`src/rtl/viterbi_acs_if.sv`:
```
// ============================================================================
//  Module      : viterbi_acs_if
//  Description : Symbol-in / decision-out bundle for the Viterbi ACS bank.
//  Revision    : 1.0 - initial release
// ============================================================================
`default_nettype none

interface viterbi_acs_if #(
    parameter int K      = 7,
    parameter int PM_W   = 7,
    parameter int SOFT_W = 1
);
    logic                    start;
    logic                    in_valid;
    logic [SOFT_W-1:0]       in_a0;
    logic [SOFT_W-1:0]       in_a1;
    logic [1:0]              in_erase;
    logic                    out_valid;
    logic [(1<<(K-1))-1:0]   dec_bits;
    logic [K-2:0]            best_state;
    logic [PM_W-1:0]         best_metric;
    logic                    norm_event;

    modport master (
        output start, in_valid, in_a0, in_a1, in_erase,
        input  out_valid, dec_bits, best_state, best_metric, norm_event
    );

    modport slave (
        input  start, in_valid, in_a0, in_a1, in_erase,
        output out_valid, dec_bits, best_state, best_metric, norm_event
    );
endinterface

`default_nettype wire

```
`src/rtl/viterbi_acs_bank.sv`:
```
// ============================================================================
//  Module      : viterbi_acs_bank
//  Description : Add-compare-select bank with saturating, normalised metrics.
//  Revision    : 1.0 - initial release
// ============================================================================
`default_nettype none

module viterbi_acs_bank #(
    parameter int           K      = 7,
    parameter int           PM_W   = 7,
    parameter int           SOFT_W = 1,
    parameter logic [K-1:0] G0     = 7'o133,
    parameter logic [K-1:0] G1     = 7'o171
) (
    input  logic           clk,
    input  logic           rst,
    viterbi_acs_if.slave   acs
);

    localparam int              c_NS      = 1 << (K - 1);
    localparam logic [PM_W-1:0] c_PM_HALF = {1'b1, {(PM_W-1){1'b0}}};
    localparam logic [PM_W-1:0] c_PM_MAX  = '1;

    logic [PM_W-1:0] r_pm   [c_NS];
    logic [PM_W-1:0] w_init [c_NS];
    logic [PM_W-1:0] w_base [c_NS];
    logic [PM_W-1:0] w_raw  [c_NS];
    logic [PM_W-1:0] w_new  [c_NS];
    logic [c_NS-1:0] w_dec;
    logic [c_NS-1:0] w_msb;
    logic            w_norm;
    logic [K-2:0]    w_best_state;
    logic [PM_W-1:0] w_best_metric;

    logic            r_out_valid;
    logic [c_NS-1:0] r_dec_bits;
    logic [K-2:0]    r_best_state;
    logic [PM_W-1:0] r_best_metric;
    logic            r_norm_event;

    // Distance of one received bit from the expected bit; (2^SOFT_W-1)-r == ~r.
    function automatic logic [SOFT_W:0] bit_metric(input logic expect_one,
                                                   input logic [SOFT_W-1:0] r,
                                                   input logic erased);
        if (erased) return '0;
        return expect_one ? {1'b0, ~r} : {1'b0, r};
    endfunction

    // A start coinciding with a symbol makes the symbol see the fresh metrics.
    for (genvar s = 0; s < c_NS; s++) begin : g_init
        localparam logic [PM_W-1:0] c_INIT = (s == 0) ? '0 : c_PM_HALF;
        assign w_init[s] = c_INIT;
        assign w_base[s] = acs.start ? w_init[s] : r_pm[s];
    end

    for (genvar ns = 0; ns < c_NS; ns++) begin : g_node
        localparam int          c_P0 = (ns * 2) % c_NS;
        localparam int          c_P1 = c_P0 + 1;
        localparam int          c_U  = ns >> (K - 2);
        localparam logic [K-1:0] c_R0 = K'(c_U * c_NS + c_P0);
        localparam logic [K-1:0] c_R1 = K'(c_U * c_NS + c_P1);
        localparam logic c_E0_X0 = ^(G0 & c_R0);
        localparam logic c_E1_X0 = ^(G1 & c_R0);
        localparam logic c_E0_X1 = ^(G0 & c_R1);
        localparam logic c_E1_X1 = ^(G1 & c_R1);

        logic [SOFT_W:0] w_bm0;
        logic [SOFT_W:0] w_bm1;
        logic [PM_W:0]   w_sum0;
        logic [PM_W:0]   w_sum1;
        logic [PM_W-1:0] w_cand0;
        logic [PM_W-1:0] w_cand1;
        logic            w_sel1;

        assign w_bm0 = bit_metric(c_E0_X0, acs.in_a0, acs.in_erase[0])
                     + bit_metric(c_E1_X0, acs.in_a1, acs.in_erase[1]);
        assign w_bm1 = bit_metric(c_E0_X1, acs.in_a0, acs.in_erase[0])
                     + bit_metric(c_E1_X1, acs.in_a1, acs.in_erase[1]);

        // One extra bit catches the carry so the sum clamps instead of wrapping.
        assign w_sum0  = {1'b0, w_base[c_P0]} + (PM_W+1)'(w_bm0);
        assign w_sum1  = {1'b0, w_base[c_P1]} + (PM_W+1)'(w_bm1);
        assign w_cand0 = w_sum0[PM_W] ? c_PM_MAX : w_sum0[PM_W-1:0];
        assign w_cand1 = w_sum1[PM_W] ? c_PM_MAX : w_sum1[PM_W-1:0];

        assign w_sel1     = (w_cand1 < w_cand0);
        assign w_dec[ns]  = w_sel1;
        assign w_raw[ns]  = w_sel1 ? w_cand1 : w_cand0;
        assign w_msb[ns]  = w_raw[ns][PM_W-1];
        assign w_new[ns]  = w_norm ? {1'b0, w_raw[ns][PM_W-2:0]} : w_raw[ns];
    end

    assign w_norm = &w_msb;

    always_comb begin
        w_best_state  = '0;
        w_best_metric = w_new[0];
        for (int i = 1; i < c_NS; i++) begin
            if (w_new[i] < w_best_metric) begin
                w_best_metric = w_new[i];
                w_best_state  = (K-1)'(i);
            end
        end
    end

    always_ff @(posedge clk) begin
        if (rst) begin
            r_pm          <= w_init;
            r_out_valid   <= 1'b0;
            r_dec_bits    <= '0;
            r_best_state  <= '0;
            r_best_metric <= '0;
            r_norm_event  <= 1'b0;
        end else if (acs.in_valid) begin
            r_pm          <= w_new;
            r_out_valid   <= 1'b1;
            r_dec_bits    <= w_dec;
            r_best_state  <= w_best_state;
            r_best_metric <= w_best_metric;
            r_norm_event  <= w_norm;
        end else begin
            if (acs.start) begin
                r_pm <= w_init;
            end
            r_out_valid  <= 1'b0;
            r_norm_event <= 1'b0;
        end
    end

    assign acs.out_valid   = r_out_valid;
    assign acs.dec_bits    = r_dec_bits;
    assign acs.best_state  = r_best_state;
    assign acs.best_metric = r_best_metric;
    assign acs.norm_event  = r_norm_event;

endmodule

`default_nettype wire

```
`src/flat_wrapper.sv`:
```
// flat-port wrapper written by rule: the top's interface ports become plain ports
module viterbi_acs_bank_flat 
#(
    parameter int           K      = 7,
    parameter int           PM_W   = 7,
    parameter int           SOFT_W = 1,
    parameter logic [K-1:0] G0     = 7'o133,
    parameter logic [K-1:0] G1     = 7'o171
)
  (clk, rst, acs_start, acs_in_valid, acs_in_a0, acs_in_a1, acs_in_erase, acs_out_valid, acs_dec_bits, acs_best_state, acs_best_metric, acs_norm_event);
  viterbi_acs_if #(.K(K), .PM_W(PM_W), .SOFT_W(SOFT_W)) acs_i ();
  input  logic clk;
  input  logic rst;
  input wire logic [$bits(acs_i.start)-1:0] acs_start;
  input wire logic [$bits(acs_i.in_valid)-1:0] acs_in_valid;
  input wire logic [$bits(acs_i.in_a0)-1:0] acs_in_a0;
  input wire logic [$bits(acs_i.in_a1)-1:0] acs_in_a1;
  input wire logic [$bits(acs_i.in_erase)-1:0] acs_in_erase;
  output wire logic [$bits(acs_i.out_valid)-1:0] acs_out_valid;
  output wire logic [$bits(acs_i.dec_bits)-1:0] acs_dec_bits;
  output wire logic [$bits(acs_i.best_state)-1:0] acs_best_state;
  output wire logic [$bits(acs_i.best_metric)-1:0] acs_best_metric;
  output wire logic [$bits(acs_i.norm_event)-1:0] acs_norm_event;
  assign acs_i.start = acs_start;
  assign acs_i.in_valid = acs_in_valid;
  assign acs_i.in_a0 = acs_in_a0;
  assign acs_i.in_a1 = acs_in_a1;
  assign acs_i.in_erase = acs_in_erase;
  assign acs_out_valid = acs_i.out_valid;
  assign acs_dec_bits = acs_i.dec_bits;
  assign acs_best_state = acs_i.best_state;
  assign acs_best_metric = acs_i.best_metric;
  assign acs_norm_event = acs_i.norm_event;
  viterbi_acs_bank #(.K(K), .PM_W(PM_W), .SOFT_W(SOFT_W), .G0(G0), .G1(G1)) u_core (.clk(clk), .rst(rst), .acs(acs_i));
endmodule
```
`config.mk`:
```
export PLATFORM = ihp-sg13g2
export DESIGN_NAME = viterbi_acs_bank_flat
export DESIGN_NICKNAME = d
export VERILOG_FILES = /design/src/rtl/viterbi_acs_if.sv /design/src/rtl/viterbi_acs_bank.sv /design/src/flat_wrapper.sv
export SDC_FILE = /design/constraint.sdc
export NUM_CORES = 2
export LEC_CHECK = 0
export BUFFER_PORTS_ARGS = -buffer_cell sg13g2_buf_2
export CAP_MARGIN = 30
export CELL_PAD_IN_SITES_DETAIL_PLACEMENT = 1
export CELL_PAD_IN_SITES_GLOBAL_PLACEMENT = 2
export CORE_AREA = 35 35 718 721
export CTS_CLUSTER_SIZE = 6
export DETAILED_ROUTE_END_ITERATION = 10
export DIE_AREA = 0 0 753 756
export PLACE_DENSITY = 0.83
export RECOVER_POWER = 50
export REMOVE_ABC_BUFFERS = 1
export SYNTH_ARGS = -nofsm -noshare
export SYNTH_HDL_FRONTEND = slang
export SYNTH_SLANG_ARGS = --single-unit
```
`constraint.sdc`:
```
create_clock -name clk -period 46.9 [get_ports clk]
set_clock_uncertainty 0.05 [all_clocks]
set_input_delay 7.035 -clock clk [delete_from_list [all_inputs] [get_ports clk]]
set_output_delay 7.035 -clock clk [all_outputs]
set_load 0.01 [all_outputs]
```
==> results.toml <==
[synth]
synth_area_um2 = 163000
synth_top_area_share_pct = 15.8
ys_ff_latch = 526
syn_inst = 14300
ys_types = 50
ys_top_cells_by_area = "dfrbpq_1 16%, nor2_1 8.4%, a21oi_1 7.9%"
synth-seq-area-share_pct = 15.8
synth_top_flop_cell = "dfrbpq_1"
synth.avg_cell_area_um2 = 11.4
ys_warn_count = 1
yosys.area.top_type = "dfrbpq_1"
yosysMostFrequentCell = "nor2_1"
synthTopCellsByCount = "1882 x nor2_1, 1609 x nand2_1, 1425 x a21oi_1, 1292 x o21ai_1, 1248 x buf_1"

[min_path]
hold_path.class = "reg2reg"
hold_path_depth = 2
min_from = "u_core.acs.best_state[0]"
min_to = "u_core.acs.best_state[0]"

[status]
status = "finished, violations left"
violations = "fanout limit"

[die]
die_area_um2 = 569000
rows = 180
die_w_um = 753
pin_count = 87
start_util_pct = 35.0
core_um2 = 464000
dieHeight_um = 756
well_tap_count = 0

[routing]
wl_metal4_um = 51000
drc_errors = 0
vias = 101000
metal2_length_um = 251000
viasPerCell = 7.26
wl_metal3_um = 263000
drtIter0Drc = 8548
dr.pass1.iters = 5
avgRoutedWirePerCell_um = 40.9
wirelength_um = 569000
antenna_left = 0

[place]
hpwl_um = 472000
gp_congestion = 0.591
port_buffers = 85
place_area_um2 = 147000
pre_cts_ws_ns = -1.02

[grt]
grt_max_degree = 17
grt_first_pass_wirelength_um = 791000
grt_use_total_pct = 12.2
first_global_vias = 95100
gr-total-overflow = 0
antenna_found_initial = 10

[setup_path]
r2r_start = "u_core.r_pm[424]"
crit_path_top_delay_cell = "a221oi_1"
regToRegSetupSlack_ns = 7.68
path_class = "in2reg"
cp_common_cell = "a221oi_1"
crit_path_start_kind = "input port"
critPathMaxFanout = 8
cp.arrival_ns = 46.05
reg2reg_to = "u_core.acs.best_metric[4]"
crit_path_end_kind = "flip-flop"
slowest_delay_ns = 0.30
worstPathRequired_ns = 47.14
reg2regPathDepth = 264

[power_and_ir_drop]
power.density_nw_per_um2 = 25.1
vdd_drop_max_mv = 1.26
p_leak_uw = 18.5
total_power_uw = 3860

[timing]
setup_slack_ns = 1.08
hold_viol = 0
finalSetupViolations = 0
slew_viol_final = 0
fmax_mhz = 21.8
finalCritPeriodShare_pct = 97.7
worst_slew_pin_slew_ns = 1.16
relSlewSlack_pct = 53.9
fin_worst_hold_slack_ns = 0.252
min_period_ns = 45.82
drv_fanout = 1
tns_ns = 0

[clock_tree]
cts_sinks = 526
clk_pin_slew_ns = 0.02
cts_buffers = 105
clk_latency_ns = 0.42
clockBufferDepth = 3
cts_tree = "done"
ctsRootBufferMaster = "buf_16"
htreeDepth = 4

[final_layout]
drive_gt1_share_pct = 5.53
syn2layout_area_growth_pct = -5.61
fin_area_um2 = 154000
fin_nets = 13900

[flow_run]
maxCapViolations = 0
## registers in the layout (all words and copies together) (netlist names)
name	cells
u_core.acs.best_metric	6
u_core.acs.norm_event	1
u_core.acs.out_valid	1
u_core.acs.best_state	6
u_core.r_pm	448
u_core.acs.dec_bits	64
## worst max-delay path: cells and delay by family
family,cells,cell delay (ns)
and+or+nand+nor,71,10.31
buffers and inverters,57,7.89
AOI/OAI and AO/OA,119,16.83
muxes,20,3.94
## worst max-delay path by stage
stage,from,end,slack [ns]
final,acs_in_a0,u_core.acs.best_metric[4],1.08
after floorplan,acs_start,u_core.acs.best_metric[4],-4.70
after global routing,acs_in_a1,u_core.acs.best_state[5],-0.54
after CTS,acs_in_a0,u_core.acs.best_state[5],0.1
after global placement,acs_in_a0,u_core.acs.best_state[3],-0.02
after detailed placement,acs_in_a0,u_core.acs.best_state[5],-1.02
## cells by family (layout without fill, tap and decap cells)
logic type | after synthesis | in the layout | synth area share [%]
buffers and inverters | 2937 | 1994 | 19.2
DFF | 526 | 526 | 15.8
xor gates and xnor gates | 130 | 130 | 1.16
AOI/OAI and AO/OA | 3780 | 3780 | 23.6
other | 2 | 528 | 0.00892
and+or+nand+nor | 6285 | 6285 | 32.8
muxes | 661 | 661 | 7.47
## metal layers
| metal | global-route usage, % | part of all wire, % |
|---|---|---|
| Metal3 | 20.7 | 46 |
| Metal2 | 27.1 | 44 |
| Metal4 | 1.35 | 9.0 |
| Metal5 | 0.215 | 0.67 |
## power by group
part / total, µW / internal [µW] / switching, µW
sequential: 643 / 630 / 12.3
combinational: 2660 / 1040 / 1620
clock: 557 / 349 / 191
total: 3860 / 2020 / 1820
## area by class of cell
class	count	area [µm²]
clock buffers	113	5130
clock inverters	1	7.26
multi-input cells	10900	106000
repair buffers	1202	9170
flip-flops and latches	526	25800
fillers	36400	311000
inverters	678	3780
tie cells	527	3820
diodes	1	5.44
## placed cells by master (no fill, tap or decap), types with 94 or more instances in the layout
| cell type | instances |
|---|---|
| nor2b_1 | 334 |
| nand4_1 | 178 |
| buf_16 | 113 |
| inv_1 | 634 |
| a21oi_1 | 1421 |
| mux2_1 | 567 |
| nand3_1 | 395 |
| a21o_1 | 332 |
| a22oi_1 | 305 |
| nor2_1 | 1878 |
| dfrbpq_1 | 526 |
| a221oi_1 | 318 |
| buf_2 | 126 |
| nor3_1 | 470 |
| o21ai_1 | 1292 |
| xnor2_1 | 97 |
| and2_1 | 295 |
| mux2_2 | 94 |
| buf_1 | 1052 |
| or2_1 | 181 |
| nand2_1 | 1600 |
| tiehi | 526 |
| nand2b_1 | 351 |
## timing repair
action                     4_1_cts  5_1_grt
hold endpoints to repair         0        0
hold buffers                     0        0
pin swaps                        5       97
setup endpoints to repair       11       12
setup buffers                   15      193
gates resized for setup          0      100
## through the flow
stage          util [%]  cells
6_report           33.1  13900
5_1_grt            33.1  13900
4_1_cts            32.7  13700
3_5_place_dp       31.6  13600
3_3_place_gp       31.6  13600
2_1_floorplan         -  12600
Note: power is estimated with default switching activity, not from simulation.
